--- src/rtl/mmio_decoder.sv ---
// MMIO decoder: routes processor bus accesses to a synchronous RAM, registered
// output ports and a synchronised input port, and records unmapped writes.
module mmio_decoder #(
  parameter int DATA_W    = 9,
  parameter int ADDR_W    = 9,
  parameter int RAM_AW    = 7,
  parameter int NUM_OUT   = 2,
  parameter int ERR_CNT_W = 8
) (
  input  logic                        clk,
  input  logic                        rst,
  input  logic [ADDR_W-1:0]           addr,
  input  logic [DATA_W-1:0]           dout,
  input  logic                        w,
  output logic [DATA_W-1:0]           din,
  output logic [RAM_AW-1:0]           ram_addr,
  output logic [DATA_W-1:0]           ram_data,
  output logic                        ram_wren,
  input  logic [DATA_W-1:0]           ram_q,
  output logic [NUM_OUT*DATA_W-1:0]   out_ports,
  output logic [NUM_OUT-1:0]          out_strobe,
  input  logic [DATA_W-1:0]           in_port,
  output logic                        bus_err,
  output logic [ADDR_W-1:0]           err_addr,
  output logic [ERR_CNT_W-1:0]        err_cnt
);

  localparam int IW = (NUM_OUT > 1) ? $clog2(NUM_OUT) : 1;
  localparam logic [IW:0] NUM_OUT_L = NUM_OUT[IW:0];

  typedef enum logic [1:0] {
    RGN_RAM  = 2'b00,
    RGN_OUT  = 2'b01,
    RGN_IN   = 2'b10,
    RGN_NONE = 2'b11
  } region_e;

  region_e             region_s;
  logic [RAM_AW-1:0]   offset_s;
  logic [IW-1:0]       index_s;
  logic                hi_zero_s;
  logic                idx_ok_s;
  logic                mapped_s;
  logic                out_wr_s;
  logic                err_wr_s;
  logic [DATA_W-1:0]   rd_port_s;
  logic [DATA_W-1:0]   din_s;

  region_e             sel_region_r;
  logic [IW-1:0]       sel_index_r;
  logic                sel_unmap_r;
  logic [DATA_W-1:0]   port_r [NUM_OUT];
  logic [NUM_OUT-1:0]  out_strobe_r;
  logic [DATA_W-1:0]   in_sync1_r;
  logic [DATA_W-1:0]   in_sync2_r;
  logic                bus_err_r;
  logic [ADDR_W-1:0]   err_addr_r;
  logic [ERR_CNT_W-1:0] err_cnt_r;

  // Address decode: region field, port index and mapped qualification.
  always_comb begin
    offset_s  = addr[RAM_AW-1:0];
    region_s  = region_e'(addr[RAM_AW+1:RAM_AW]);
    index_s   = addr[IW-1:0];
    hi_zero_s = ((addr >> (RAM_AW + 2)) == {ADDR_W{1'b0}});
    idx_ok_s  = ({1'b0, index_s} < NUM_OUT_L) &&
                ((offset_s >> IW) == {RAM_AW{1'b0}});
    case (region_s)
      RGN_RAM: mapped_s = hi_zero_s;
      RGN_OUT: mapped_s = hi_zero_s && idx_ok_s;
      RGN_IN:  mapped_s = hi_zero_s && (offset_s == {RAM_AW{1'b0}});
      default: mapped_s = 1'b0;
    endcase
    out_wr_s = w && mapped_s && (region_s == RGN_OUT);
    err_wr_s = w && !mapped_s;
  end

  assign ram_addr = offset_s;
  assign ram_data = dout;
  assign ram_wren = w && mapped_s && (region_s == RGN_RAM);

  // Read select is captured every cycle so din lines up with the RAM latency.
  always_ff @(posedge clk) begin
    if (rst) begin
      sel_region_r <= RGN_RAM;
      sel_index_r  <= {IW{1'b0}};
      sel_unmap_r  <= 1'b0;
    end else begin
      sel_region_r <= region_s;
      sel_index_r  <= index_s;
      sel_unmap_r  <= !mapped_s;
    end
  end

  // Output port registers and their one-cycle update strobes.
  always_ff @(posedge clk) begin
    if (rst) begin
      for (int k = 0; k < NUM_OUT; k++) begin
        port_r[k] <= {DATA_W{1'b0}};
      end
      out_strobe_r <= {NUM_OUT{1'b0}};
    end else begin
      out_strobe_r <= {NUM_OUT{1'b0}};
      for (int k = 0; k < NUM_OUT; k++) begin
        if (out_wr_s && (index_s == IW'(k))) begin
          port_r[k]       <= dout;
          out_strobe_r[k] <= 1'b1;
        end
      end
    end
  end

  // Two-flop synchroniser for the asynchronous switch input.
  always_ff @(posedge clk) begin
    if (rst) begin
      in_sync1_r <= {DATA_W{1'b0}};
      in_sync2_r <= {DATA_W{1'b0}};
    end else begin
      in_sync1_r <= in_port;
      in_sync2_r <= in_sync1_r;
    end
  end

  // Sticky error flag, first-offender address and saturating counter.
  always_ff @(posedge clk) begin
    if (rst) begin
      bus_err_r  <= 1'b0;
      err_addr_r <= {ADDR_W{1'b0}};
      err_cnt_r  <= {ERR_CNT_W{1'b0}};
    end else if (err_wr_s) begin
      if (err_cnt_r != {ERR_CNT_W{1'b1}}) begin
        err_cnt_r <= err_cnt_r + ERR_CNT_W'(1);
      end
      if (!bus_err_r) begin
        bus_err_r  <= 1'b1;
        err_addr_r <= addr;
      end
    end
  end

  // Read-data mux driven by last cycle's select; RAM data arrives this cycle.
  always_comb begin
    rd_port_s = {DATA_W{1'b0}};
    for (int k = 0; k < NUM_OUT; k++) begin
      rd_port_s = (sel_index_r == IW'(k)) ? port_r[k] : rd_port_s;
    end
    if (sel_unmap_r) begin
      din_s = {DATA_W{1'b0}};
    end else begin
      case (sel_region_r)
        RGN_RAM: din_s = ram_q;
        RGN_OUT: din_s = rd_port_s;
        RGN_IN:  din_s = in_sync2_r;
        default: din_s = {DATA_W{1'b0}};
      endcase
    end
  end

  // Flatten the port array onto the output bus.
  always_comb begin
    out_ports = {(NUM_OUT*DATA_W){1'b0}};
    for (int k = 0; k < NUM_OUT; k++) begin
      out_ports[k*DATA_W +: DATA_W] = port_r[k];
    end
  end

  assign din        = din_s;
  assign out_strobe = out_strobe_r;
  assign bus_err    = bus_err_r;
  assign err_addr   = err_addr_r;
  assign err_cnt    = err_cnt_r;

  mmio_decoder_chk #(
    .ADDR_W (ADDR_W),
    .RAM_AW (RAM_AW)
  ) u_chk (
    .clk      (clk),
    .w        (w),
    .ram_wren (ram_wren),
    .addr     (addr)
  );

endmodule

// Structural invariants of the RAM write enable.
module mmio_decoder_chk #(
  parameter int ADDR_W = 9,
  parameter int RAM_AW = 7
) (
  input logic              clk,
  input logic              w,
  input logic              ram_wren,
  input logic [ADDR_W-1:0] addr
);

  a_wren_needs_w: assert property (@(posedge clk) ram_wren |-> w);
  a_wren_in_ram:  assert property (@(posedge clk)
                    ram_wren |-> ((addr >> RAM_AW) == {ADDR_W{1'b0}}));

endmodule

--- config.mk ---
export PLATFORM = ihp-sg13g2
export DESIGN_NAME = mmio_decoder
export DESIGN_NICKNAME = d
export VERILOG_FILES = /design/src/rtl/mmio_decoder.sv
export SDC_FILE = /design/constraint.sdc
export NUM_CORES = 1
export LEC_CHECK = 0
export BUFFER_PORTS_ARGS = -buffer_cell sg13g2_buf_2
export CAP_MARGIN = 30
export CORE_MARGIN = 18
export CORE_UTILIZATION = 45
export CTS_BUF_LIST = sg13g2_buf_16
export DETAILED_ROUTE_END_ITERATION = 8
export GPL_ROUTABILITY_DRIVEN = 0
export HOLD_SLACK_MARGIN = 0.02
export PLACE_DENSITY = 0.81
export SLEW_MARGIN = 15
export SYNTH_ARGS = -nofsm -noshare
export SYNTH_HDL_FRONTEND = slang
export SYNTH_SLANG_ARGS = --single-unit
--- constraint.sdc ---
create_clock -name clk -period 2.4 [get_ports clk]
set_input_delay 0.72 -clock clk [delete_from_list [all_inputs] [get_ports clk]]
set_output_delay 0.72 -clock clk [all_outputs]
set_load 0.02 [all_outputs]
==> reports/metrics.yaml, run 1 <==
synth:
  ys_seq_area_frac: 0.5850
  ys_types: 27
  synth_top_cell_area_share: 0.5850
  synth.avg_cell_area_sq_um: 19.18
  yosysTopAreaCell: "dfrbpq_1"
  yosys_warnings: 1
  syn-instance-count: 262
  synth-seq-cells: 60
  netlist_area_sq_mm: 0.005026
  ys_top_cells_by_area: "dfrbpq_1, mux2_1, a22oi_1"
status:
  violations: "max-fanout violations"
  outcome: "complete, but fails checks"
critical_path:
  path_common_cell: "buf_2"
  cp-start-kind: "input port"
  slowest_stage: "mux2_1"
  cp.arrival_ns: 1.14
  worst_path_largest_cell_delay_ns: 0.12
  path_cells: "buf_2 -> mux2_1 -> a22oi_1 -> nor2_1 -> buf_2"
  crit_path_end_kind: "output pin"
  crit_buf_inv: 2
  critical_path_class: "in2out"
  ff2ff_setup_slack_ns: 1.21
  cp.required_ns: 1.68
  crit_family: "buffers and inverters"
  crit_fanout: 1
sta:
  finalSetupViolCount: 0
  period_share: 0.7756
  drv_slew: 0
  rsz0062_at_grt: "false"
  holdWs_ns: 0.2551
  hold_viol: 0
  period_needed_ns: 1.861
  tns_ns: 0
  tightest_slew_ns: 0.2327
  fin_skew_ns: 0.004108
  max_slew_margin: 0.9072
  fanout_violations: 1
  fmax_mhz: 537.2
clock_network:
  cts_tree: "done"
  cts_hold_buf: 0
  cts_sinks: 60
  h-tree-depth: 4
  clock_latency_ns: 0.21
  path_clk_slew_ns: 0.02
  cts_made_buffers: 17
  clk_path_buf_depth: 2
  root_buffer: "buf_16"
  postCtsSetupBuffers: 0
  cts.repair.resized: 0
floorplanning:
  fp-row-count: 27
  core_sq_mm: 0.01073
  taps: 0
  initial_core_util: 0.4685
  dieHeight_microns: 141.7
  design.die.area_sq_mm: 0.02007
  ioPinCount: 103
  die_w_microns: 141.7
cells_and_area:
  seqCellArea_sq_mm: 0.002939
  drive_above_1_share: 0.2867
  nFillCells: 516
  mostFrequentLayoutCells: "buf_2, dfrbpq_1, tiehi"
  layout_commonest_cell: "buf_2"
  syn2layout_area_growth_pct: 41.19
  final_nets: 473
  n_antenna_cell: 0
  multiInputGateArea_sq_mm: 0.001742
placed_design:
  dp_hpwl_mm: 8.264
  io_buffer_count: 102
detailed_routing:
  drt_wl_total_mm: 10.22
  ant_nets: 0
  dr_total_vias: 2248
  viasPerCell: 5.156
  wl_per_cell_microns: 23.44
  drcViolationCount: 0
  drt_iter0_drc: 142
  drt_first_pass_iters: 4
global_route:
  grt_pass1_wl_mm: 15.64
  first_global_vias: 2337
  overflow: 0
  track_usage: 0.07313
  antenna_found_initial: 0
  grt_max_degree: 17
hold_path:
  hp-class: "reg2reg"
power:
  power_mw: 2.956
  power_density_mw_per_mm2: 416.5
  p_leak_nw: 280.0
  vdd_drop_max_uv: 4066
job:
  maxCapViolations: 0
-- worst paths after layout --
| check | end | cells past startpoint | startpoint |
|---|---|---|---|
| setup reg to reg | err_cnt[0] | 5 | err_cnt[0] |
| hold reg to reg | in_sync2_r[6] | 1 | in_sync1_r[6] |
| setup / recovery | din[2] | 5 | ram_q[2] |
| hold / removal | in_sync2_r[6] | 1 | in_sync1_r[6] |
-- cell usage after synthesis, drive strengths merged --
cell     n
a21oi    8
nand3b   1
xor2     3
buf     26
a22oi   27
or2      1
nor2    18
nor3     4
and4     2
inv     24
or3      3
or4      1
nand2    4
nor2b   32
tiehi    1
nand4    5
mux2    29
o21ai    3
nor4     3
dfrbpq  60
and2     4
nand3    3
-- layout make-up --
class	count	share of cell area
Sequential cell	60	0.4142
Multi-Input combinational cell	151	0.2455
Timing Repair Buffer	120	0.1488
Clock buffer	17	0.1087
Tie cell	60	0.06137
Inverter	24	0.01841
Clock inverter	4	0.003068
-- metal layers --
metal / track usage / vias up / wire, microns
Metal5: 0 / - / 0
Metal4: 0 / 0 / 230
Metal3: 0.1010 / 56 / 4034
Metal2: 0.2043 / 976 / 5952
Metal1: - / 1216 / -
-- report_power, final --
group	internal [mW]	total, mW	switching, mW
clock	1.02	1.39	0.361
combinational	0.0792	0.173	0.0937
sequential	1.39	1.40	0.00835
total	2.49	2.96	0.463
-- per-stage QoR --
stage	worst slack (ns)	instances	instance area [sq um]	util
after floorplan	0.6567	321	5454	-
after global placement	0.4381	415	6303	0.5875
after detailed placement	0.4075	415	6303	0.5875
after CTS	0.5234	436	7096	0.6614
after global routing	0.4847	436	7096	0.6614
final	0.5385	436	7096	0.6614
-- cell families (layout without fill, tap and decap cells) --
family / Yosys count / count (layout) / share of synthesized area
other: 1 / 60 / 0.001444
and+or+nand+nor: 81 / 81 / 0.1527
buffers and inverters: 50 / 165 / 0.06716
muxes: 29 / 29 / 0.1047
xor gates and xnor gates: 3 / 3 / 0.008666
AOI/OAI and AO/OA: 38 / 38 / 0.08032
DFF: 60 / 60 / 0.5850
-- sequential cells by signal, indices dropped and copies added (netlist names) --
register / cells
port_r: 18
err_addr: 9
in_sync1_r: 9
in_sync2_r: 9
err_cnt: 8
out_strobe: 2
sel_region_r: 2
bus_err: 1
sel_index_r: 1
sel_unmap_r: 1
Note: power is estimated with default switching activity, not from simulation.
==> inputs of run 2 (changes only) <==
- PLACE_DENSITY: 0.81 -> 0.84
- clock period: 2.4 -> 1.59 ns (I/O delays scaled with it)
==> run 2 against run 1 <==
- the flow still finishes with violations (max-fanout violations)
- power grew 51%
- critical path type is now reg2out
- die area unchanged
- via count is 0.40% higher
==> reports/metrics.yaml, run 2 (same netlist as run 1, synthesis figures left out) <==
status:
  outcome: "complete, but fails checks"
  violations: "max-fanout violations"
sta:
  max_slew_margin: 0.9065
  holdWs_ns: 0.2540
  drv_slew: 0
  hold_viol: 0
  period_share: 0.9424
  tns_ns: 0
  fanout_violations: 1
  period_needed_ns: 1.498
  rsz0062_at_grt: "false"
  fin_skew_ns: 0.003066
  fmax_mhz: 667.4
  tightest_slew_ns: 0.2343
  finalSetupViolCount: 0
cells_and_area:
  largest_register_ffs: 18
  layout_commonest_cell: "buf_2"
  syn2layout_area_growth_pct: 41.91
  drive_above_1_share: 0.3089
  mostFrequentLayoutCells: "buf_2, dfrbpq_1, tiehi"
  fin_area_sq_mm: 0.007132
  n_antenna_cell: 0
  final_nets: 474
  largest_register: "port_r"
job:
  maxCapViolations: 0
detailed_routing:
  wl_per_cell_microns: 23.95
  drcViolationCount: 0
  drt_wl_total_mm: 10.47
  drt_iter0_drc: 117
  metal3_length_mm: 3.955
  dr_total_vias: 2257
  ant_nets: 0
  metal2Wirelength_mm: 6.168
  drt_first_pass_iters: 4
  viasPerCell: 5.165
  metal4_length_microns: 327
global_route:
  grtUsagemetal3: 0.09890
  grt_pass1_wl_mm: 15.68
  grt_max_degree: 17
  antenna_found_initial: 0
  grt_use_metal4: 0
  metal2_usage: 0.2089
  track_usage: 0.07354
  first_global_vias: 2279
  overflow: 0
  top_usage_layer: "Metal2"
clock_network:
  cts_made_buffers: 17
  clk_path_buf_depth: 2
  postCtsSetupBuffers: 0
  h-tree-depth: 4
  clock_latency_ns: 0.21
  cts_tree: "done"
  cts_sinks: 60
  path_clk_slew_ns: 0.02
  root_buffer: "buf_16"
floorplanning:
  core_sq_mm: 0.01073
  die_w_microns: 141.7
  dieHeight_microns: 141.7
  ioPinCount: 103
  initial_core_util: 0.4685
  fp-row-count: 27
  taps: 0
  design.die.area_sq_mm: 0.02007
critical_path:
  cp-start-kind: "register"
  critical_path_class: "reg2out"
  cp.required_ns: 1.11
  crit_fanout: 8
  crit_start: "sel_index_r"
  crit_path_end_kind: "output pin"
  worstReg2RegStart: "err_cnt[1]"
  cp.arrival_ns: 1.02
hold_path:
  hp-class: "reg2reg"
  min_from: "in_sync1_r[4]"
placed_design:
  dp_hpwl_mm: 8.240
  io_buffer_count: 102
  placedInstanceArea_sq_mm: 0.006336
power:
  power_density_mw_per_mm2: 625.4
  p_leak_nw: 279.3
  vdd_drop_max_uv: 9153
-- run 2: path summary, 6_finish.rpt --
kind | endpoint | slack, ns | depth (start not counted)
setup / recovery | din[4] | 0.09 | 5
hold / removal | in_sync2_r[4] | 0.25 | 1
setup reg to reg | err_cnt[0] | 0.45 | 5
hold reg to reg | in_sync2_r[4] | 0.25 | 1
-- run 2: worst max-delay path, cell delays in order, from the launching register on --
cell and delay [ns]:
dfrbpq_1 0.19, buf_2 0.16, mux2_1 0.20, a22oi_1 0.11
nor2_1 0.05, buf_2 0.11
-- run 2: stage by stage --
step | worst slack [ns] | std cells | power [mW] | utilization
CTS | 0.07454 | 437 | 4.480 | 0.6646
global route | 0.008239 | 437 | 4.569 | 0.6648
finish | 0.09154 | 437 | 4.460 | 0.6648
global placement | 0.07688 | 416 | 2.381 | 0.5906
detailed placement | 0.01151 | 416 | 2.385 | 0.5906
floorplan | 0.2518 | 321 | 2.283 | -
-- run 2: area by class of cell --
type                       count  area, sq um
clock buffer                  17        771.1
clock inverter                 4        21.77
fill                         512         3596
inverter                      24        130.6
multi-input combinational    151         1742
sequential                    60         2939
tie                           60        435.5
timing repair buffer         121         1092
-- run 2: metal layers --
metal	vias to the layer above	share of wire
Metal5	-	0.0013
Metal4	2	0.031
Metal3	60	0.38
Metal2	983	0.59
Metal1	1212	-
-- run 2: what timing repair did --
item	CTS	global route
gates resized for setup	1	1
setup endpoints to repair	1	1
hold buffers	0	0
hold endpoints to repair	0	0
-- run 2: power breakdown --
group          switching, mW  internal [mW]
registers             0.0130           2.10
logic                  0.143          0.122
clock network          0.540           1.54
==> inputs of run 3 (changes only) <==
--- a/config.mk
+++ b/config.mk
@@ -14,5 +14,5 @@
 export GPL_ROUTABILITY_DRIVEN = 0
 export HOLD_SLACK_MARGIN = 0.02
-export PLACE_DENSITY = 0.84
+export PLACE_DENSITY = 0.81
 export SLEW_MARGIN = 15
 export SYNTH_ARGS = -nofsm -noshare
==> constraint.sdc (replaced) <==
create_clock -name clk -period 1.44 [get_ports clk]
set_input_delay 0.144 -clock clk [delete_from_list [all_inputs] [get_ports clk]]
set_output_delay 0.144 -clock clk [all_outputs]
set_load 0.02 [all_outputs]
==> run 3 against run 2 <==
- the run still ends with max-fanout violations unresolved
- combinational power rose by 11%
- flip-flop and latch count stayed put
- sequential share of layout area increased by 0.12 points
- utilization decreased by 0.19 points
- setup slack improved by 0.11 ns
- critical path depth unchanged
- cell count unchanged
- power rose by 10%
- clock power grew 10%
- via count up 0.22%
- global-route usage hardly changed
- wire length down 0.67%
- critical path type unchanged
- largest cell class unchanged
- largest power group unchanged
==> reports/metrics.yaml, run 3 (same netlist as run 1, synthesis figures left out) <==
power:
  vdd_drop_max_uv: 6663
  pwr-share-seq: 0.473
  p_leak_nw: 280.0
  switching_share: 0.1562
  p_int_mw: 4.156
  combinationalPowerShare: 0.059
  power_density_mw_per_mm2: 692.5
  clockPowerShare: 0.467
  p_sw_mw: 0.7693
critical_path:
  reg2regPathDepth: 5
  cp-start-kind: "register"
  timing.rr.end: "err_cnt[0]"
  crit_path_end_kind: "output pin"
  cp.required_ns: 1.30
  crit_fanout: 8
  cp.arrival_ns: 1.09
  ff2ff_setup_slack_ns: 0.29
  worstReg2RegStart: "err_cnt[2]"
  critical_path_class: "reg2out"
detailed_routing:
  drcViolationCount: 0
  dr_total_vias: 2262
  drt_iter0_drc: 173
  wl_per_cell_microns: 23.79
  drt_wl_total_mm: 10.40
  ant_nets: 0
  viasPerCell: 5.176
  drt_first_pass_iters: 4
hold_path:
  min_from: "in_port[2]"
  hp-class: "in2reg"
  min_to: "in_sync1_r[2]"
  hold_depth: 2
cells_and_area:
  drive_above_1_share: 0.2906
  fin_area_sq_mm: 0.007112
  final_nets: 474
  syn2layout_area_growth_pct: 41.52
  layout_commonest_cell: "buf_2"
  largest_register_ffs: 18
  n_antenna_cell: 0
  largest_register: "port_r"
  mostFrequentLayoutCells: "buf_2, dfrbpq_1, tiehi"
global_route:
  grt_pass1_wl_mm: 15.69
  grt_max_degree: 17
  overflow: 0
  antenna_found_initial: 0
  track_usage: 0.07313
  first_global_vias: 2252
clock_network:
  root_buffer: "buf_16"
  clock_latency_ns: 0.21
  cts.repair.resized: 0
  cts_tree: "done"
  path_clk_slew_ns: 0.02
  cts_made_buffers: 17
  cts_hold_buf: 0
  clk_path_buf_depth: 2
  postCtsSetupBuffers: 0
  cts_sinks: 60
  h-tree-depth: 4
floorplanning:
  initial_core_util: 0.4685
  design.die.area_sq_mm: 0.02007
  die_w_microns: 141.7
  dieHeight_microns: 141.7
  core_sq_mm: 0.01073
  taps: 0
  fp-row-count: 27
  ioPinCount: 103
sta:
  finalSetupViolCount: 0
  drv_slew: 0
  fin_ws_ns: 0.2049
  fanout_violations: 1
  max_slew_margin: 0.8849
  period_needed_ns: 1.235
  period_share: 0.8577
  hold_viol: 0
  rsz0062_at_grt: "false"
  fmax_mhz: 809.7
  fin_skew_ns: 0.004966
  tightest_slew_ns: 0.2885
  tns_ns: 0
status:
  violations: "max-fanout violations"
  outcome: "complete, but fails checks"
placed_design:
  place_ws_ns: 0.1412
  dp_hpwl_mm: 8.213
  placedInstanceArea_sq_mm: 0.006320
  io_buffer_count: 102
job:
  maxCapViolations: 0
## run 3: cell types whose count changed in the layout (fill, tap and decap cells not counted)
cell,before,now
buf_1,9,17
buf_4,2,1
buf_2,110,103
## run 3: area by class of cell
type | count | area (sq um)
clock buffers | 17 | 771.1
clock inverters | 4 | 21.77
fillers | 513 | 3616
inverters | 24 | 130.6
multi-input cells | 151 | 1742
flip-flops and latches | 60 | 2939
tie cells | 60 | 435.5
repair buffers | 121 | 1072
## run 3: worst max path at each step
stage / from / to / slack (ns) / depth (start not counted)
2_1_floorplan: err_cnt[2] / err_cnt[0] / 0.41 / 5
3_5_place_dp: addr[2] / port_r[0][16] / 0.14 / 7
6_report: sel_region_r[1] / din[5] / 0.20 / 5
5_1_grt: sel_index_r / din[8] / 0.12 / 5
3_3_place_gp: addr[1] / port_r[0][12] / 0.19 / 7
4_1_cts: sel_index_r / din[8] / 0.18 / 5
## run 3: metrics by stage
step | instances | util | power [mW] | hold slack (ns)
after floorplan | 321 | - | 2.521 | 0.2022
after global placement | 416 | 0.5890 | 2.628 | 0.2479
after detailed placement | 416 | 0.5890 | 2.635 | 0.2506
after CTS | 437 | 0.6629 | 4.949 | 0.07433
after global routing | 437 | 0.6629 | 5.048 | 0.07579
final | 437 | 0.6629 | 4.925 | 0.08925
## run 3: worst max-delay path: stages, from the launching register on
cell and delay (ns):
dfrbpq_1 0.20, buf_1 0.21, mux2_1 0.22, a22oi_1 0.10, nor2_1 0.05, buf_2 0.11
## run 3: metal layers
metal,vias to the layer above,track usage,routed length (microns)
Metal2,1000,0.2007,5918
Metal1,1222,-,-
Metal5,-,0,0
Metal4,0,0,263
Metal3,40,0.1037,4214
## run 3: power groups by stage
stage | Combinational (mW) | Sequential, mW | Clock, mW
global route | 0.319 | 2.33 | 2.40
floorplan | 0.168 | 2.35 | 0
global placement | 0.284 | 2.34 | 0
finish | 0.293 | 2.33 | 2.30
CTS | 0.292 | 2.33 | 2.33
detailed placement | 0.290 | 2.35 | 0
